This design was run with a modified .lib file in place of the original IHP SG13G2 PDK's. Gate delays, capacitances and power were changed (see the excerpt below), so these are not the results of the original IHP SG13G2. The PDK's .lef, .gds and wire RC files are unchanged.

`src/rtl/count_dir_monitor.sv`:
```
// count_dir_monitor
// Watches the value bus of an up/down counter and recovers its counting
// direction. Each strobed sample is classified against the previous one
// (up, down, hold, jump, all modulo 2^WIDTH). After LOCK_CNT consecutive
// same-direction steps the monitor locks. While locked it tracks legal
// direction reversals and flags jumps with a one-cycle step_err pulse.
//
// Optional feature: define COUNT_DIR_MONITOR_ERRCNT_EN to build the
// saturating err_count register. Without it, err_count is tied to 0.
//
// state  | meaning
// S_IDLE | no previous sample captured yet
// S_ACQ  | building a run of same-direction steps toward lock
// S_LOCK | direction locked; reversals flip dir_up, jumps raise step_err

module count_dir_monitor #(
  parameter int WIDTH    = 3,
  parameter int LOCK_CNT = 4,
  parameter int ERRCNT_W = 8
) (
  input  logic                clk,
  input  logic                reset,
  input  logic                valid,
  input  logic [WIDTH-1:0]    count,
  output logic                dir_up,
  output logic                locked,
  output logic                step_err,
  output logic [ERRCNT_W-1:0] err_count
);

  generate
    if (WIDTH < 2) begin : g_bad_width
      $error("count_dir_monitor: WIDTH must be at least 2");
    end
    if ((LOCK_CNT < 1) || (LOCK_CNT > 15)) begin : g_bad_lock_cnt
      $error("count_dir_monitor: LOCK_CNT must be in 1..15");
    end
    if (ERRCNT_W < 1) begin : g_bad_errcnt_w
      $error("count_dir_monitor: ERRCNT_W must be at least 1");
    end
  endgenerate

  typedef enum logic [1:0] {
    S_IDLE = 2'd0,
    S_ACQ  = 2'd1,
    S_LOCK = 2'd2
  } state_t;

  typedef enum logic [1:0] {
    STEP_HOLD = 2'd0,
    STEP_UP   = 2'd1,
    STEP_DOWN = 2'd2,
    STEP_JUMP = 2'd3
  } step_t;

  // run_cnt is 4 bits wide, so the lock threshold always fits
  localparam logic [3:0] LOCK_THR = 4'(LOCK_CNT);

  state_t           state_q, state_d;
  logic [WIDTH-1:0] prev_q, prev_d;
  logic [3:0]       run_cnt_q, run_cnt_d;
  logic             run_dir_q, run_dir_d;
  logic             dir_up_d;
  logic             locked_d;
  logic             step_err_d;
  logic             err_inc;

  step_t            step;
  logic [WIDTH-1:0] prev_plus;
  logic [WIDTH-1:0] prev_minus;
  logic             step_move;
  logic             step_dir;
  logic             run_cont;
  logic [3:0]       run_cnt_step;

  // neighbours of the previous sample; arithmetic wraps at 2^WIDTH
  assign prev_plus  = prev_q + WIDTH'(1);
  assign prev_minus = prev_q - WIDTH'(1);

  // classify the incoming sample against the previous one
  always_comb begin
    step = STEP_JUMP;
    if (count == prev_q) begin
      step = STEP_HOLD;
    end else if (count == prev_plus) begin
      step = STEP_UP;
    end else if (count == prev_minus) begin
      step = STEP_DOWN;
    end
  end

  assign step_move = (step == STEP_UP) || (step == STEP_DOWN);
  assign step_dir  = (step == STEP_UP);

  // an empty run accepts either direction; a reversal restarts the run at 1
  assign run_cont     = (run_cnt_q == 4'd0) || (step_dir == run_dir_q);
  assign run_cnt_step = run_cont ? (run_cnt_q + 4'd1) : 4'd1;

  // next-state and registered-output decode
  always_comb begin
    state_d    = state_q;
    prev_d     = prev_q;
    run_cnt_d  = run_cnt_q;
    run_dir_d  = run_dir_q;
    dir_up_d   = dir_up;
    locked_d   = locked;
    step_err_d = 1'b0;
    err_inc    = 1'b0;

    if (valid) begin
      prev_d = count;

      unique case (state_q)
        S_IDLE: begin
          run_cnt_d = 4'd0;
          state_d   = S_ACQ;
        end

        S_ACQ: begin
          if (step_move) begin
            run_cnt_d = run_cnt_step;
            run_dir_d = step_dir;
            if (run_cnt_step == LOCK_THR) begin
              state_d  = S_LOCK;
              dir_up_d = step_dir;
              locked_d = 1'b1;
            end
          end else if (step == STEP_JUMP) begin
            // jumps before lock only restart acquisition, no error
            run_cnt_d = 4'd0;
          end
        end

        S_LOCK: begin
          if (step_move) begin
            // a reversal is a legal direction change of the counter
            dir_up_d = step_dir;
          end else if (step == STEP_JUMP) begin
            step_err_d = 1'b1;
            err_inc    = 1'b1;
            locked_d   = 1'b0;
            run_cnt_d  = 4'd0;
            state_d    = S_ACQ;
          end
        end

        default: begin
          state_d   = S_IDLE;
          run_cnt_d = 4'd0;
          locked_d  = 1'b0;
        end
      endcase
    end
  end

  // state, sample history and registered outputs
  always_ff @(posedge clk or posedge reset) begin
    if (reset) begin
      state_q   <= S_IDLE;
      prev_q    <= '0;
      run_cnt_q <= 4'd0;
      run_dir_q <= 1'b0;
      dir_up    <= 1'b0;
      locked    <= 1'b0;
      step_err  <= 1'b0;
    end else begin
      state_q   <= state_d;
      prev_q    <= prev_d;
      run_cnt_q <= run_cnt_d;
      run_dir_q <= run_dir_d;
      dir_up    <= dir_up_d;
      locked    <= locked_d;
      step_err  <= step_err_d;
    end
  end

`ifdef COUNT_DIR_MONITOR_ERRCNT_EN
  logic [ERRCNT_W-1:0] err_count_q;

  // saturating count of step_err pulses; holds at all-ones
  always_ff @(posedge clk or posedge reset) begin
    if (reset) begin
      err_count_q <= '0;
    end else if (err_inc && (err_count_q != {ERRCNT_W{1'b1}})) begin
      err_count_q <= err_count_q + ERRCNT_W'(1);
    end
  end

  assign err_count = err_count_q;
`else
  logic unused_err_inc;

  assign unused_err_inc = err_inc;
  assign err_count      = '0;
`endif

endmodule

```
`config.mk`:
```
export PLATFORM = ihp-sg13g2
export DESIGN_NAME = count_dir_monitor
export DESIGN_NICKNAME = d
export VERILOG_FILES = /design/src/rtl/count_dir_monitor.sv
export SDC_FILE = /design/constraint.sdc
export NUM_CORES = 1
export LEC_CHECK = 0
export ABC_CLOCK_PERIOD_IN_PS = 3550
export BUFFER_PORTS_ARGS = -buffer_cell sg13g2_buf_1
export CAP_MARGIN = 20
export CORE_AREA = 25 25 88 91
export CTS_BUF_LIST = sg13g2_buf_4
export DETAILED_ROUTE_END_ITERATION = 8
export DIE_AREA = 0 0 113 116
export GPL_TIMING_DRIVEN = 0
export LIB_FILES = /design/modified/sg13g2_stdcell_typ_1p20V_25C.lib
export MAX_ROUTING_LAYER = Metal4
export PLACE_DENSITY = 0.72
export SYNTH_ARGS = -nofsm -noshare
export SYNTH_HDL_FRONTEND = slang
export SYNTH_SLANG_ARGS = --single-unit
export TNS_END_PERCENT = 20
```
`constraint.sdc`:
```
create_clock -name clk -period 3.55 [get_ports clk]
set_input_delay 0.1775 -clock clk [delete_from_list [all_inputs] [get_ports clk]]
set_output_delay 0.1775 -clock clk [all_outputs]
set_load 0.02 [all_outputs]
```
`ihp-sg13g2_excerpts/config.mk`:
```
# Excerpt of ihp-sg13g2/config.mk
# A value set with ?= is a default, which the design's own settings replace.
export DONT_USE_CELLS += \
sg13g2_lgcp_1 \
sg13g2_sighold \
sg13g2_slgcp_1 \
sg13g2_dfrbp_2
export IO_PLACER_V ?= Metal2
export IO_PLACER_H ?= Metal3
export MIN_ROUTING_LAYER    ?= Metal2
export MAX_ROUTING_LAYER    ?= Metal5
```
`ihp-sg13g2_excerpts/tech.lef`:
```
# Excerpt of ihp-sg13g2/lef/sg13g2_tech.lef
LAYER Metal2
  TYPE ROUTING ;
  DIRECTION VERTICAL ;
  PITCH 0.48 ;
  WIDTH 0.20 ;
END Metal2
LAYER Metal3
  TYPE ROUTING ;
  DIRECTION HORIZONTAL ;
  PITCH 0.42 ;
  WIDTH 0.20 ;
END Metal3
LAYER Metal4
  TYPE ROUTING ;
  DIRECTION VERTICAL ;
  PITCH 0.48 ;
  WIDTH 0.20 ;
END Metal4
LAYER Metal5
  TYPE ROUTING ;
  DIRECTION HORIZONTAL ;
  PITCH 0.42 ;
  WIDTH 0.20 ;
END Metal5
# Excerpt of ihp-sg13g2/lef/sg13g2_stdcell.lef
SITE CoreSite
  CLASS CORE ;
  SIZE 0.48 BY 3.78 ;
END CoreSite
```
`ihp-sg13g2_excerpts/setRC.tcl`:
```
# Excerpt of ihp-sg13g2/setRC.tcl
# Resistance in kohm and capacitance in pF, per um of wire. Final timing uses extracted values instead.
set_layer_rc -layer Metal2 -resistance 2.53519E-03 -capacitance 1.69121E-04
set_layer_rc -layer Metal3 -resistance 1.54329E-03 -capacitance 1.82832E-04
set_layer_rc -layer Metal4 -resistance 6.31424E-04 -capacitance 1.66454E-04
set_layer_rc -layer Metal5 -resistance 6.84051E-04 -capacitance 8.57431E-05
set_wire_rc -signal -resistance 2.07259E-03 -capacitance 1.73072E-04
set_wire_rc -clock -resistance 2.48603E-03 -capacitance 1.44812E-04
```
`ihp-sg13g2_excerpts/modified/cells.lib`:
```
/* modified .lib: these are not the original PDK's values */
/* An excerpt, not the whole library; the values are the modified ones that the flow read. Cells:
   for some kinds of gate, the type with the most instances after synthesis of run 1. Some cells of
   the worst setup path after synthesis of run 1 are included. Delay tables are given for some arcs
   of that path, cut to the rows and columns near its slews and loads. Of an arc's conditions, only
   those that set its delay on the path are kept. The other tables are samples, cut to their first
   index points. Other cells, attributes and tables are omitted. */
/* /design/modified/sg13g2_stdcell_typ_1p20V_25C.lib (modified) */
library (sg13g2_stdcell_typ_1p20V_25C) {
  delay_model : table_lookup;
  capacitive_load_unit (1,pf);
  leakage_power_unit : "1pW";
  time_unit : "1ns";
  voltage_unit : "1V";
  nom_voltage : 1.2;
  power_lut_template (POWER_7x7ds1) {
    variable_1 : input_transition_time;
    variable_2 : total_output_net_capacitance;
  }
  lu_table_template (TIMING_DELAY_7x7ds1) {
    variable_1 : input_net_transition;
    variable_2 : total_output_net_capacitance;
  }
  power_lut_template (passive_POWER_7x1ds1) {
    variable_1 : input_transition_time;
  }
  cell (sg13g2_a21o_1) {
    area : 12.7008;
    cell_leakage_power : 56.9866;
    pin (X) {
      direction : "output";
      function : "((A1*A2)+B1)";
      max_capacitance : 0.3;
      timing () {
        related_pin : "A1";
        timing_sense : positive_unate;
        timing_type : combinational;
        cell_rise (TIMING_DELAY_7x7ds1) {
          index_1 ("0.0186, 0.0966");
          index_2 ("0.001, 0.0234, 0.039");
          values ( \
            "0.0629996, 0.118139, 0.152469", \
            "0.0909815, 0.146218, 0.180532" \
          );
        }
      }
      internal_power () {
        related_pin : "B1";
        rise_power (POWER_7x7ds1) {
          index_1 ("0.0186, 0.0966, 0.174");
          index_2 ("0.001, 0.0234, 0.039");
          values ( \
            "0.00792215, 0.00844963, 0.00845145", \
            "0.00747085, 0.00791852, 0.00808849", \
            "0.00747983, 0.00777796, 0.00779764" \
          );
        }
      }
    }
    pin (A1) {
      direction : "input";
      capacitance : 0.00296216;
    }
    pin (A2) {
      direction : "input";
      capacitance : 0.00306;
    }
    pin (B1) {
      direction : "input";
      capacitance : 0.00286848;
    }
  }
  cell (sg13g2_and3_1) {
    area : 12.7008;
    cell_leakage_power : 55.7316;
    pin (X) {
      direction : "output";
      function : "(A*B*C)";
      max_capacitance : 0.3;
      timing () {
        related_pin : "A";
        timing_sense : positive_unate;
        timing_type : combinational;
        cell_rise (TIMING_DELAY_7x7ds1) {
          index_1 ("0.0186, 0.0966");
          index_2 ("0.001, 0.0234, 0.039");
          values ( \
            "0.0979914, 0.180404, 0.228323", \
            "0.132653, 0.215622, 0.263855" \
          );
        }
      }
    }
    pin (A) {
      direction : "input";
      capacitance : 0.00294144;
    }
    pin (B) {
      direction : "input";
      capacitance : 0.00291672;
    }
    pin (C) {
      direction : "input";
      capacitance : 0.00292608;
    }
  }
  cell (sg13g2_buf_1) {
    area : 7.2576;
    cell_leakage_power : 67.2934;
    pin (X) {
      direction : "output";
      function : "A";
      max_capacitance : 0.3;
      internal_power () {
        related_pin : "A";
        rise_power (POWER_7x7ds1) {
          index_1 ("0.0186, 0.0966");
          index_2 ("0.001, 0.0234");
          values ( \
            "0.00965737, 0.0103503", \
            "0.00919875, 0.0097667" \
          );
        }
      }
    }
    pin (A) {
      direction : "input";
      capacitance : 0.0024671;
    }
  }
  cell (sg13g2_buf_4) {
    area : 14.5152;
    pin (X) {
      direction : "output";
      function : "A";
      max_capacitance : 1.2;
      timing () {
        related_pin : "A";
        timing_sense : positive_unate;
        timing_type : combinational;
        cell_fall (TIMING_DELAY_7x7ds1) {
          index_1 ("0.0966, 0.174");
          index_2 ("0.001, 0.0936");
          values ( \
            "0.104837, 0.173308", \
            "0.130751, 0.201412" \
          );
        }
      }
    }
    pin (A) {
      direction : "input";
      capacitance : 0.00403534;
    }
  }
  cell (sg13g2_dfrbpq_1) {
    area : 48.9888;
    cell_leakage_power : 178.681;
    pin (Q) {
      direction : "output";
      function : "IQ";
      max_capacitance : 0.3;
      timing () {
        related_pin : "CLK";
        timing_sense : non_unate;
        timing_type : rising_edge;
        cell_rise (TIMING_DELAY_7x7ds1) {
          index_1 ("0.0186, 0.0966, 0.174");
          index_2 ("0.001, 0.0234, 0.039");
          values ( \
            "0.126613, 0.17946, 0.214546", \
            "0.157045, 0.210359, 0.245539", \
            "0.177837, 0.231053, 0.266224" \
          );
        }
      }
    }
    pin (CLK) {
      direction : "input";
      capacitance : 0.00332362;
      internal_power () {
        rise_power (passive_POWER_7x1ds1) {
          index_1 ("0.0186, 0.0966, 0.174");
          values ( \
            "0.0131457, 0.012686, 0.0127174" \
          );
        }
      }
    }
    pin (D) {
      direction : "input";
      capacitance : 0.00170354;
    }
    pin (RESET_B) {
      direction : "input";
      capacitance : 0.00610399;
    }
    ff (IQ,IQN) {
      clear : "RESET_B'";
      clocked_on : "CLK";
      next_state : "D";
    }
  }
  cell (sg13g2_inv_1) {
    area : 5.4432;
    cell_leakage_power : 25.8313;
    pin (Y) {
      direction : "output";
      function : "!(A)";
      max_capacitance : 0.3;
      timing () {
        related_pin : "A";
        timing_sense : negative_unate;
        timing_type : combinational;
        cell_rise (TIMING_DELAY_7x7ds1) {
          index_1 ("0.0186, 0.0966");
          index_2 ("0.001, 0.0234");
          values ( \
            "0.0183026, 0.0755582", \
            "0.0354517, 0.113367" \
          );
        }
      }
    }
    pin (A) {
      direction : "input";
      capacitance : 0.00398576;
    }
  }
  cell (sg13g2_mux2_2) {
    area : 19.9584;
    cell_leakage_power : 197.947;
    pin (X) {
      direction : "output";
      function : "(!S*A0)+(S*A1)";
      max_capacitance : 0.6;
      timing () {
        related_pin : "A0";
        timing_sense : positive_unate;
        timing_type : combinational;
        cell_rise (TIMING_DELAY_7x7ds1) {
          index_1 ("0.0186, 0.0966, 0.174");
          index_2 ("0.001, 0.0468");
          values ( \
            "0.115215, 0.214735", \
            "0.163442, 0.263535", \
            "0.198478, 0.300673" \
          );
        }
      }
    }
    pin (A0) {
      direction : "input";
      capacitance : 0.00313245;
    }
    pin (A1) {
      direction : "input";
      capacitance : 0.00324906;
    }
    pin (S) {
      direction : "input";
      capacitance : 0.00569766;
    }
  }
  cell (sg13g2_nand2_1) {
    area : 7.2576;
    cell_leakage_power : 34.1232;
    pin (Y) {
      direction : "output";
      function : "!(A*B)";
      max_capacitance : 0.3;
    }
    pin (A) {
      direction : "input";
      capacitance : 0.00334768;
    }
    pin (B) {
      direction : "input";
      capacitance : 0.00345462;
    }
  }
  cell (sg13g2_nand2b_1) {
    area : 9.072;
    pin (Y) {
      direction : "output";
      function : "!(!A_N*B)";
      max_capacitance : 0.3;
      timing () {
        related_pin : "A_N";
        timing_sense : positive_unate;
        timing_type : combinational;
        cell_rise (TIMING_DELAY_7x7ds1) {
          index_1 ("0.174, 0.3294");
          index_2 ("0.001, 0.0234");
          values ( \
            "0.142677, 0.231985", \
            "0.182391, 0.274701" \
          );
        }
      }
    }
    pin (A_N) {
      direction : "input";
      capacitance : 0.00260093;
    }
    pin (B) {
      direction : "input";
      capacitance : 0.00350943;
    }
  }
  cell (sg13g2_nand3_1) {
    area : 9.072;
    pin (Y) {
      direction : "output";
      function : "!(A*B*C)";
      max_capacitance : 0.3;
      timing () {
        related_pin : "A";
        timing_sense : negative_unate;
        timing_type : combinational;
        cell_rise (TIMING_DELAY_7x7ds1) {
          index_1 ("0.0186, 0.0966, 0.174");
          index_2 ("0.001, 0.0234");
          values ( \
            "0.0343289, 0.119779", \
            "0.0660542, 0.177373", \
            "0.081797, 0.223141" \
          );
        }
      }
    }
    pin (A) {
      direction : "input";
      capacitance : 0.00334053;
    }
    pin (B) {
      direction : "input";
      capacitance : 0.00349101;
    }
    pin (C) {
      direction : "input";
      capacitance : 0.00345584;
    }
  }
  cell (sg13g2_nor2_1) {
    area : 7.2576;
    cell_leakage_power : 43.1202;
    pin (Y) {
      direction : "output";
      function : "!(A+B)";
      max_capacitance : 0.3;
    }
    pin (A) {
      direction : "input";
      capacitance : 0.00316231;
    }
    pin (B) {
      direction : "input";
      capacitance : 0.00303582;
    }
  }
  cell (sg13g2_nor4_2) {
    area : 21.7728;
    pin (Y) {
      direction : "output";
      function : "!(A+B+C+D)";
      max_capacitance : 0.6;
      timing () {
        related_pin : "C";
        timing_sense : negative_unate;
        timing_type : combinational;
        cell_rise (TIMING_DELAY_7x7ds1) {
          index_1 ("0.0966, 0.174");
          index_2 ("0.001, 0.0468");
          values ( \
            "0.166989, 0.569312", \
            "0.190066, 0.60453" \
          );
        }
      }
    }
    pin (A) {
      direction : "input";
      capacitance : 0.00598924;
    }
    pin (B) {
      direction : "input";
      capacitance : 0.00594585;
    }
    pin (C) {
      direction : "input";
      capacitance : 0.00589894;
    }
    pin (D) {
      direction : "input";
      capacitance : 0.00575533;
    }
  }
  cell (sg13g2_o21ai_1) {
    area : 9.072;
    cell_leakage_power : 44.324;
    pin (Y) {
      direction : "output";
      function : "!((A1+A2)*B1)";
      max_capacitance : 0.3;
      timing () {
        related_pin : "A1";
        timing_sense : negative_unate;
        timing_type : combinational;
        cell_rise (TIMING_DELAY_7x7ds1) {
          index_1 ("0.0186, 0.0966, 0.174");
          index_2 ("0.001, 0.0234, 0.039");
          values ( \
            "0.0782046, 0.261644, 0.387251", \
            "0.111558, 0.299557, 0.425496", \
            "0.133244, 0.332005, 0.458405" \
          );
        }
      }
    }
    pin (A1) {
      direction : "input";
      capacitance : 0.00407958;
    }
    pin (A2) {
      direction : "input";
      capacitance : 0.00404213;
    }
    pin (B1) {
      direction : "input";
      capacitance : 0.00388365;
    }
  }
  cell (sg13g2_or2_1) {
    area : 9.072;
    cell_leakage_power : 70.0859;
    pin (X) {
      direction : "output";
      function : "(A+B)";
      max_capacitance : 0.3;
      timing () {
        related_pin : "A";
        timing_sense : positive_unate;
        timing_type : combinational;
        cell_rise (TIMING_DELAY_7x7ds1) {
          index_1 ("0.0186, 0.0966, 0.174");
          index_2 ("0.001, 0.0234, 0.039");
          values ( \
            "0.0648217, 0.140692, 0.19064", \
            "0.10756, 0.184032, 0.234041", \
            "0.135122, 0.212594, 0.262555" \
          );
        }
      }
    }
    pin (A) {
      direction : "input";
      capacitance : 0.00232062;
    }
    pin (B) {
      direction : "input";
      capacitance : 0.00215929;
    }
  }
  cell (sg13g2_tielo) {
    area : 7.2576;
    cell_leakage_power : 20.8253;
    pin (L_LO) {
      direction : "output";
      function : "0";
    }
  }
  cell (sg13g2_xnor2_1) {
    area : 14.5152;
    cell_leakage_power : 114.913;
    pin (Y) {
      direction : "output";
      function : "!(A^B)";
      max_capacitance : 0.3;
      timing () {
        related_pin : "B";
        timing_sense : positive_unate;
        timing_type : combinational;
        when : "A";
        cell_fall (TIMING_DELAY_7x7ds1) {
          index_1 ("0.0186, 0.0966, 0.174");
          index_2 ("0.001, 0.0234");
          values ( \
            "0.0827309, 0.187668", \
            "0.119552, 0.227264", \
            "0.14346, 0.252503" \
          );
        }
      }
    }
    pin (A) {
      direction : "input";
      capacitance : 0.0053407;
    }
    pin (B) {
      direction : "input";
      capacitance : 0.00483389;
    }
  }
}
```
The following results are with the modified .lib, not the original.
The excerpt's cells in the synthesized netlist of run 1

Cells by type:

| library cell     | count | area (µm²) |
|---|---|---|
| dfrbpq_1         | 13    | 636.9 |
| buf_1            | 9     | 65.3 |
| a21o_1           | 8     | 101.6 |
| nand2_1          | 8     | 58.1 |
| inv_1            | 8     | 43.5 |
| nand2b_1         | 5     | 45.4 |
| nand3_1          | 5     | 45.4 |
| nor2_1           | 5     | 36.3 |
| o21ai_1          | 4     | 36.3 |
| xnor2_1          | 3     | 43.5 |
| and3_1           | 3     | 38.1 |
| mux2_2           | 2     | 39.9 |
| or2_1            | 2     | 18.1 |
| nor4_2           | 1     | 21.8 |
| buf_4            | 1     | 14.5 |
| tielo            | 1     | 7.3 |
| other types (14) | 35    | 404.6 |
| all cells        | 113   | 1656.5 |

Cell delays on the worst setup path before layout of run 1

OpenSTA, ideal clock, no wires.

Path type: input to register
Input arrival: 0.1775 ns

Arcs:

| library cell | timing arc | edge in and out | input slew (ns) | fanout | load (pF) | arc delay (ns) |
|---|---|---|---|---|---|---|
| xnor2_1      | B->Y       | fall->fall      | 0.0000          | 4      | 0.0131    | 0.1301 |
| buf_4        | A->X       | fall->fall      | 0.1101          | 10     | 0.0307    | 0.1314 |
| nand3_1      | A->Y       | fall->rise      | 0.0427          | 1      | 0.0036    | 0.0552 |
| nand4_1      | C->Y       | rise->fall      | 0.0553          | 4      | 0.0157    | 0.2805 |
| xor2_1       | B->X       | fall->fall      | 0.2759          | 4      | 0.0145    | 0.2218 |
| nor4_2       | C->Y       | fall->rise      | 0.1669          | 2      | 0.0056    | 0.2292 |
| nand2b_1     | A_N->Y     | rise->rise      | 0.1784          | 1      | 0.0017    | 0.1466 |

Arrival: 1.3723 ns
Required time: 3.4515 ns
Path slack: 2.0791 ns

The following results are with the modified .lib, not the original.
==> results.py, run 1 <==
metrics = {
    "run_status": {
        "outcome": "completed",
    },
    "logic_synthesis": {
        "syn_inst": 113,
        "syn-cell-area_um2": 1657,
        "synthesis.yosys.warnings": 1,
        "seq_area_frac_synth": 0.3844,
        "synth_flop_cell": "dfrbpq_1",
        "synth.distinct_cells": 30,
        "yosysTopAreaCellShare": 0.3844,
        "syn_avg_cell_area_um2": 14.66,
        "yosysTopAreaCell": "dfrbpq_1",
        "synth_area_leaders": "dfrbpq_1 38%, a21o_1 6.1%, buf_1 3.9%, nand4_1 3.9%, a221oi_1 3.5%",
        "ys_ff_latch": 13,
    },
    "sta": {
        "worstMarginPinSlew_ns": 0.3936,
        "fmax_mhz": 517.5,
        "whs_ns": 0.1906,
        "setup_tns_ns": 0,
        "skew_ns": 0.0007229,
        "setup_viol": 0,
        "min_period_over_period": 0.5443,
        "drv_slew": 0,
        "hold_viol": 0,
        "drv_fanout": 0,
        "rsz0062_at_grt": "no",
        "fin_crit_ns": 1.932,
        "max_slew_margin": 0.8430,
    },
    "clocking": {
        "cts.hold.buffers_added": 0,
        "cts_max_level": 1,
        "clock_path_buffers": 2,
        "post_cts_resized": 0,
        "cts_root_buffer": "buf_4",
        "path_clk_slew_ns": 0.05,
        "numCtsBuffers": 3,
        "cts.sinks": 13,
        "cts_tree": "built",
        "post-cts-setup-buffer-count": 0,
        "clk_latency_ns": 0.19,
    },
    "placement": {
        "place.port_buffers": 6,
        "hpwl_mm": 2.382,
        "dpl.cell_count": 132,
        "gp_congestion": 0.5740,
    },
    "floorplan": {
        "die-area_um2": 13110,
        "num_io_pins": 17,
        "fp.dieH_um": 116,
        "fp.dieW_um": 113,
        "tapCellCount": 0,
        "rows": 17,
        "start_util": 0.4131,
        "core-area_um2": 4010,
    },
    "setup_path": {
        "crit_chain": "xnor2_1 > buf_4 > buf_1 > nand3_1 > nand4_1 > xnor2_1 > nand4_1 > nand3_1",
        "crit_slowest_cell": "xnor2_1",
        "cpPeakStageDelay_ns": 0.40,
        "crit_path_max_fanout": 8,
        "crit_buf_inv": 2,
        "arrival_ns": 2.02,
        "cp.required_ns": 3.63,
        "critical-path-top-delay-family": "simple AND/OR/NAND/NOR gates",
        "startpoint_type": "flop",
        "end_kind": "flop",
        "timing_worst_setup_path_type": "flop to flop",
    },
    "route": {
        "via_per_inst": 5.846,
        "vias": 795,
        "dr.pass1.iters": 4,
        "wl_metal2_mm": 1.676,
        "route.detailed.drc": 0,
        "ant_nets": 0,
        "dr_wl_metal4_um": 44,
        "drt-total-wl_mm": 2.867,
        "drt_iter0_drc": 39,
        "dr_wl_metal3_mm": 1.146,
        "routedWlPerCell_um": 21.08,
    },
    "global_routing": {
        "gr-usage-all-layers": 0.04374,
        "first_global_vias": 776,
        "grt_max_degree": 9,
        "overflow": 0,
        "grt_pass1_wl_mm": 4.665,
        "antenna_found_initial": 0,
    },
    "worst_hold_path": {
        "hold_class": "input pin to flop",
    },
    "final_layout": {
        "syn_to_final_growth_pct": 11.28,
        "final_cells": 136,
        "nNetsFinal": 143,
        "final_common_cell": "buf_1",
        "final_cell_mix": "21 x buf_1, 13 x dfrbpq_1, 9 x inv_1",
        "fillCellCount": 251,
        "drive_above_1_share": 0.08088,
        "fin_util": 0.4597,
        "diodes": 0,
    },
    "pwr": {
        "power_density_nw_per_um2": 239.5,
        "vdd_ir_drop_max_uv": 993.0,
        "power.leakage_nw": 52.72,
    },
    "flow_run": {
        "cap_violations": 0,
    },
}
## through the flow
step                      area [um^2]  worst slack, ns  power (mW)
after detailed placement         1794            1.558      0.3554
final                            1843            1.618      0.4415
after global routing             1843            1.435      0.4570
after CTS                        1843            1.640      0.4432
after floorplan                  1707            2.079      0.3356
after global placement           1751            1.740      0.3496
## cell type report
type                            count  area [um^2]  share of cell area
Multi-Input combinational cell     79        870.9              0.4724
Sequential cell                    13        636.9              0.3455
Buffer                             12        97.98             0.05315
Timing Repair Buffer               12        87.09             0.04724
Tie cell                            8        58.06             0.03150
Clock buffer                        3        43.55             0.02362
Inverter                            8        43.55             0.02362
Clock inverter                      1        5.443            0.002953
## worst paths after layout
check	slack, ns	start	depth (start not counted)	end
min in group asynchronous	0.36	reset	3	state_q[1]$_DFFE_PP0P_
worst max-delay path	1.62	prev_q[2]$_DFFE_PP0P_	8	dir_up$_DFFE_PP0P_
worst max register to register	1.62	prev_q[2]$_DFFE_PP0P_	8	dir_up$_DFFE_PP0P_
worst min-delay path	0.19	count[1]	3	prev_q[1]$_DFFE_PP0P_
worst min register to register	0.27	run_cnt_q[3]$_DFFE_PP0P_	1	run_cnt_q[3]$_DFFE_PP0P_
max in group asynchronous	3.07	reset	3	step_err$_DFF_PP0_
## power breakdown
group / internal, mW / switching, mW
combinational: 0.0435 / 0.0440
clock: 0.0544 / 0.0344
sequential: 0.256 / 0.00960
total: 0.353 / 0.0880
## state kept, by name, indices dropped and copies added, names as in the netlist
| signal | count |
|---|---|
| step_err | 1 |
| run_dir_q | 1 |
| state_q | 2 |
| prev_q | 3 |
| dir_up | 1 |
| run_cnt_q | 4 |
| locked | 1 |
## layer usage
metal / GRT usage / part of all wire
Metal4: 0 / 0.015
Metal3: 0.04451 / 0.40
Metal2: 0.08650 / 0.58
Metal5: - / 0
## cell usage after synthesis (2+ instances only)
master    number
a21o_1         8
a21oi_1        6
a221oi_1       4
and2_1         2
and3_1         3
buf_1          9
buf_2          2
dfrbpq_1      13
inv_1          8
mux2_1         2
mux2_2         2
nand2_1        8
nand2b_1       5
nand3_1        5
nand4_1        6
nor2_1         5
nor3_1         4
o21ai_1        4
or2_1          2
xnor2_1        3
xor2_1         3
## worst reg2reg max path: stages, from the launching register on
cell	delay, ns
dfrbpq_1	0.16
xnor2_1	0.17
buf_4	0.13
buf_1	0.14
nand3_1	0.09
nand4_1	0.38
xnor2_1	0.41
nand4_1	0.24
nand3_1	0.11
## kinds of logic (layout without fill, tap and decap cells)
group | after synthesis | count (layout) | synth area share
AOI/OAI and AO/OA | 22 | 22 | 0.1512
and+or+nand+nor | 47 | 47 | 0.2760
buffers and inverters | 20 | 36 | 0.08543
xor gates and xnor gates | 6 | 6 | 0.05257
DFF | 13 | 13 | 0.3844
muxes | 4 | 4 | 0.04600
other | 1 | 8 | 0.004381
Power figures use the tool's default switching activity.
==> run 2, diff against run 1 <==
--- a/config.mk
+++ b/config.mk
@@ -5,7 +5,8 @@
 export SDC_FILE = /design/constraint.sdc
 export NUM_CORES = 1
 export LEC_CHECK = 0
-export ABC_CLOCK_PERIOD_IN_PS = 3550
+export ABC_AREA = 1
+export ABC_CLOCK_PERIOD_IN_PS = 1900
 export BUFFER_PORTS_ARGS = -buffer_cell sg13g2_buf_1
 export CAP_MARGIN = 20
 export CORE_AREA = 25 25 88 91
@@ -15,7 +16,7 @@
 export GPL_TIMING_DRIVEN = 0
 export LIB_FILES = /design/modified/sg13g2_stdcell_typ_1p20V_25C.lib
 export MAX_ROUTING_LAYER = Metal4
-export PLACE_DENSITY = 0.72
+export PLACE_DENSITY = 0.69
 export SYNTH_ARGS = -nofsm -noshare
 export SYNTH_HDL_FRONTEND = slang
 export SYNTH_SLANG_ARGS = --single-unit
==> constraint.sdc (replaced) <==
create_clock -name clk -period 1.9 [get_ports clk]
set_input_delay 0.095 -clock clk [delete_from_list [all_inputs] [get_ports clk]]
set_output_delay 0.095 -clock clk [all_outputs]
set_load 0.02 [all_outputs]
The following results are with the modified .lib, not the original.
==> results.py, run 2 <==
metrics = {
    "pwr": {
        "p_seq_frac": 0.588,
        "p_int_mw": 0.6533,
        "report.power.total_mw": 0.8294,
        "swShare": 0.2123,
        "vdd_ir_drop_max_uv": 2464,
        "p_comb_frac": 0.204,
        "power.leakage_nw": 54.05,
        "switching_power_mw": 0.1761,
        "power_density_nw_per_um2": 485.8,
        "power_frac_clock": 0.208,
    },
    "route": {
        "dr.pass1.iters": 4,
        "vias": 732,
        "via_per_inst": 5.083,
        "drt-total-wl_mm": 2.635,
        "route.detailed.drc": 0,
        "routedWlPerCell_um": 18.30,
        "drt_iter0_drc": 87,
        "ant_nets": 0,
    },
    "flow_run": {
        "cap_violations": 0,
    },
    "clocking": {
        "cts.hold.buffers_added": 0,
        "cts_root_buffer": "buf_4",
        "cts_max_level": 1,
        "cts.sinks": 13,
        "clk_latency_ns": 0.19,
        "post_cts_resized": 0,
        "numCtsBuffers": 3,
        "post-cts-setup-buffer-count": 0,
        "cts_tree": "built",
        "path_clk_slew_ns": 0.06,
        "clock_path_buffers": 2,
    },
    "sta": {
        "rsz0062_at_grt": "no",
        "worstMarginPinSlew_ns": 0.2857,
        "setup_viol": 0,
        "min_period_over_period": 0.8160,
        "fin_crit_ns": 1.550,
        "hold_viol": 0,
        "skew_ns": 0.004186,
        "setup_tns_ns": 0,
        "whs_ns": 0.03291,
        "timing.final.ws_setup_ns": 0.3495,
        "drv_slew": 0,
        "drv_fanout": 0,
        "max_slew_margin": 0.8861,
        "fmax_mhz": 645.0,
    },
    "logic_synthesis": {
        "yosysTopAreaCell": "dfrbpq_1",
        "syn_avg_cell_area_um2": 12.48,
        "ys_ff_latch": 13,
        "yosysTopAreaCellShare": 0.4149,
        "seq_area_frac_synth": 0.4149,
        "synth_area_leaders": "dfrbpq_1 41%, a21oi_1 12%, inv_1 11%, nand2_1 6.6%, xnor2_1 4.7%",
        "synth.most_common_cell": "inv_1",
        "synth.distinct_cells": 24,
        "synthesis.yosys.warnings": 1,
        "syn_inst": 123,
        "synth_flop_cell": "dfrbpq_1",
        "syn-cell-area_um2": 1535,
        "synth_top_cells_by_count": "31 x inv_1, 20 x a21oi_1, 14 x nand2_1, 13 x dfrbpq_1, 8 x buf_1",
    },
    "floorplan": {
        "core-area_um2": 4010,
        "num_io_pins": 17,
        "fp.dieW_um": 113,
        "start_util": 0.3828,
        "tapCellCount": 0,
        "rows": 17,
        "die-area_um2": 13110,
        "fp.dieH_um": 116,
    },
    "global_routing": {
        "first_global_vias": 757,
        "grt_max_degree": 9,
        "grt_pass1_wl_mm": 4.377,
        "antenna_found_initial": 0,
        "overflow": 0,
        "gr-usage-all-layers": 0.04190,
    },
    "setup_path": {
        "crit_path_max_fanout": 4,
        "arrival_ns": 1.65,
        "timing_worst_setup_path_type": "flop to flop",
        "cp.required_ns": 2.00,
        "startpoint_type": "flop",
        "end_kind": "flop",
    },
    "final_layout": {
        "final_common_cell": "inv_1",
        "diodes": 0,
        "fillCellCount": 270,
        "reg_top3": "run_cnt_q (4), prev_q (3), state_q (2)",
        "largest_reg_flops": 4,
        "nNetsFinal": 151,
        "syn_to_final_growth_pct": 11.23,
        "drive_above_1_share": 0.06250,
        "largest-register": "run_cnt_q",
        "final_cells": 144,
        "final_cell_mix": "32 x inv_1, 20 x a21oi_1, 18 x buf_1",
    },
    "placement": {
        "hpwl_mm": 2.144,
        "dp_slack_ns": 0.3347,
        "place.port_buffers": 7,
        "dpl.cell_count": 140,
        "gp_congestion": 0.5663,
    },
    "worst_hold_path": {
        "hold_class": "input pin to flop",
    },
    "run_status": {
        "outcome": "completed",
    },
}
[run 2: layout make-up]
class                   count  area [um^2]  area share
plain buffers               9        67.13     0.03932
clock buffers               3        43.55     0.02550
clock inverters             1        5.443    0.003188
inverters                  32        176.0      0.1031
multi-input cells          68        647.7      0.3794
flip-flops and latches     13        636.9      0.3730
tie cells                   8        58.06     0.03401
repair buffers             10        72.58     0.04251
[run 2: power by group through the flow]
stage                     Combinational, mW  Clock, mW  Sequential [mW]
after floorplan                       0.141          0            0.492
after global placement                0.161          0            0.494
after detailed placement              0.168          0            0.495
after CTS                             0.169      0.173            0.488
after global routing                  0.191      0.186            0.490
final                                 0.170      0.172            0.488
[run 2: path summary, 6_finish.rpt]
check	start	to	slack, ns	cells past startpoint
hold / removal	valid	prev_q[1]$_DFFE_PP0P_	0.03	2
max in group asynchronous	reset	locked$_DFFE_PP0P_	1.51	3
setup reg to reg	prev_q[2]$_DFFE_PP0P_	dir_up$_DFFE_PP0P_	0.35	11
hold reg to reg	dir_up$_DFFE_PP0P_	dir_up$_DFFE_PP0P_	0.23	2
min in group asynchronous	reset	state_q[1]$_DFFE_PP0P_	0.29	3
setup / recovery	prev_q[2]$_DFFE_PP0P_	dir_up$_DFFE_PP0P_	0.35	11
[run 2: cells by family (layout without fill, tap and decap cells)]
kind of cell,count (synthesis),count (layout),share of synthesized area
simple gates,34,34,0.1844
flops,13,13,0.4149
xor+xnor,6,6,0.05674
compound gates,27,27,0.1678
mux,1,1,0.01300
buf+inv,41,55,0.1584
other cells,1,8,0.004729
[run 2: metrics by stage]
stage,util,area [um^2]
floorplan,-,1586
global placement,0.4081,1637
detailed placement,0.4136,1658
CTS,0.4258,1707
global route,0.4258,1707
finish,0.4258,1707
[run 2: per-layer routing]
metal	wire length (um)	track usage
Metal3	982	0.04087
Metal4	76	0
Metal2	1576	0.08509
Metal5	0	-
[run 2: critical path, cell delays in order (launching register included)]
cell and delay, ns:
dfrbpq_1 0.16, xnor2_1 0.19, xnor2_1 0.28, nand2_2 0.16, xnor2_1 0.19, a21oi_1 0.08, nand2_1 0.09, a21oi_2 0.08
a21oi_1 0.08, inv_1 0.04, a21oi_1 0.05, a21oi_1 0.05
==> run 3, diff against run 2 <==
--- a/config.mk
+++ b/config.mk
@@ -6,7 +6,7 @@
 export NUM_CORES = 1
 export LEC_CHECK = 0
 export ABC_AREA = 1
-export ABC_CLOCK_PERIOD_IN_PS = 1900
+export ABC_CLOCK_PERIOD_IN_PS = 1500
 export BUFFER_PORTS_ARGS = -buffer_cell sg13g2_buf_1
 export CAP_MARGIN = 20
 export CORE_AREA = 25 25 88 91
==> constraint.sdc (replaced) <==
create_clock -name clk -period 1.5 [get_ports clk]
set_input_delay 0.075 -clock clk [delete_from_list [all_inputs] [get_ports clk]]
set_output_delay 0.075 -clock clk [all_outputs]
set_load 0.02 [all_outputs]
The following results are with the modified .lib, not the original.
==> results.py, run 3 (synthesized netlist as in run 2, its figures left out) <==
metrics = {
    "run_status": {
        "outcome": "completed",
    },
    "pwr": {
        "p_int_mw": 0.8501,
        "power_density_nw_per_um2": 603.7,
        "p_seq_frac": 0.573,
        "p_comb_frac": 0.226,
        "report.power.total_mw": 1.083,
        "swShare": 0.2152,
        "power_frac_clock": 0.201,
        "vdd_ir_drop_max_uv": 2708,
        "power.leakage_nw": 53.05,
        "switching_power_mw": 0.2331,
    },
    "route": {
        "route.detailed.drc": 0,
        "vias": 736,
        "drt-total-wl_mm": 2.727,
        "routedWlPerCell_um": 18.18,
        "dr.pass1.iters": 4,
        "ant_nets": 0,
        "drt_iter0_drc": 46,
        "via_per_inst": 4.907,
    },
    "sta": {
        "max_slew_margin": 0.8915,
        "drv_slew": 0,
        "timing.final.ws_setup_ns": 0.05014,
        "min_period_over_period": 0.9666,
        "fmax_mhz": 689.7,
        "setup_tns_ns": 0,
        "fin_crit_ns": 1.450,
        "whs_ns": 0.01452,
        "rsz0062_at_grt": "yes",
        "drv_fanout": 0,
        "worstMarginPinSlew_ns": 0.2721,
        "hold_viol": 0,
        "setup_viol": 0,
        "skew_ns": 0.004022,
    },
    "final_layout": {
        "reg_top3": "run_cnt_q (4), prev_q (3), state_q (2)",
        "diodes": 0,
        "final_cell_mix": "31 x inv_1, 22 x buf_1, 17 x a21oi_1",
        "fin_util": 0.4475,
        "final_area_um2": 1794,
        "largest_reg_flops": 4,
        "largest-register": "run_cnt_q",
        "drive_above_1_share": 0.1467,
        "fillCellCount": 261,
        "final_common_cell": "inv_1",
        "nNetsFinal": 157,
        "syn_to_final_growth_pct": 16.90,
        "final_cells": 150,
    },
    "placement": {
        "gp_congestion": 0.5663,
        "dpl.cell_count": 140,
        "dp_slack_ns": -0.04563,
        "place.port_buffers": 7,
        "hpwl_mm": 2.144,
        "place_area_um2": 1658,
    },
    "floorplan": {
        "num_io_pins": 17,
        "start_util": 0.3828,
        "tapCellCount": 0,
        "rows": 17,
        "core-area_um2": 4010,
        "fp.dieW_um": 113,
        "die-area_um2": 13110,
        "fp.dieH_um": 116,
    },
    "setup_path": {
        "r2r_cells": 12,
        "cp.required_ns": 1.60,
        "arrival_ns": 1.55,
        "crit_path_max_fanout": 4,
        "startpoint_type": "flop",
        "timing_worst_setup_path_type": "flop to flop",
        "end_kind": "flop",
    },
    "clocking": {
        "clock_path_buffers": 2,
        "cts.hold.buffers_added": 0,
        "cts.sinks": 13,
        "cts_root_buffer": "buf_4",
        "numCtsBuffers": 3,
        "cts_max_level": 1,
        "path_clk_slew_ns": 0.06,
        "cts_tree": "built",
        "clk_latency_ns": 0.19,
    },
    "global_routing": {
        "antenna_found_initial": 0,
        "overflow": 0,
        "grt_max_degree": 9,
        "gr-usage-all-layers": 0.04201,
        "grt_pass1_wl_mm": 4.399,
        "first_global_vias": 763,
    },
    "worst_hold_path": {
        "hold_class": "input pin to flop",
        "hold_depth": 2,
    },
    "flow_run": {
        "cap_violations": 0,
    },
}
run 3: power groups by stage:
| stage | logic [mW] | clock network, mW | registers (mW) |
|---|---|---|---|
| 2_1_floorplan | 0.179 | 0 | 0.624 |
| 3_3_place_gp | 0.204 | 0 | 0.626 |
| 4_1_cts | 0.219 | 0.219 | 0.618 |
| 3_5_place_dp | 0.213 | 0 | 0.627 |
| 5_1_grt | 0.274 | 0.236 | 0.623 |
| 6_report | 0.245 | 0.218 | 0.620 |
run 3: final timing paths:
| path | start | end | slack [ns] |
|---|---|---|---|
| worst min register to register | dir_up$_DFFE_PP0P_ | dir_up$_DFFE_PP0P_ | 0.23 |
| max in group asynchronous | reset | locked$_DFFE_PP0P_ | 1.13 |
| worst max-delay path | prev_q[2]$_DFFE_PP0P_ | dir_up$_DFFE_PP0P_ | 0.05 |
| worst max register to register | prev_q[2]$_DFFE_PP0P_ | dir_up$_DFFE_PP0P_ | 0.05 |
| min in group asynchronous | reset | state_q[1]$_DFFE_PP0P_ | 0.27 |
| worst min-delay path | valid | prev_q[1]$_DFFE_PP0P_ | 0.01 |
run 3: area by class of cell:
class / instances / area (um^2) / share of cell area
plain buffers: 9 / 67.13 / 0.03741
clock buffers: 3 / 43.55 / 0.02427
clock inverters: 1 / 5.443 / 0.003033
inverters: 32 / 177.8 / 0.09909
multi-input cells: 68 / 682.2 / 0.3802
flip-flops and latches: 13 / 640.5 / 0.3569
tie cells: 8 / 58.06 / 0.03236
repair buffers: 16 / 119.8 / 0.06673
run 3: worst max-delay path, cell delays in order (launching register included):
cell	delay, ns
dfrbpq_2	0.16
xnor2_1	0.17
xnor2_1	0.15
buf_2	0.13
nand2_2	0.09
xnor2_1	0.18
a21oi_1	0.10
nand2_2	0.08
a21oi_2	0.08
a21oi_1	0.09
inv_1	0.04
a21oi_1	0.05
a21oi_1	0.05
run 3: layer usage:
metal   vias up  wire [um]  share of wire  global-route usage
Metal3        9       1023           0.38             0.04087
Metal4        0         68          0.025                   0
Metal5        -          0              0                   -
Metal2      298       1636           0.60             0.08544
Metal1      429          -              -                   -
run 3: timing repair:
item,4_1_cts,5_1_grt
endpoints found under the setup margin,8,9
pin swaps,2,6
resized for setup,0,11
setup buffers,1,5
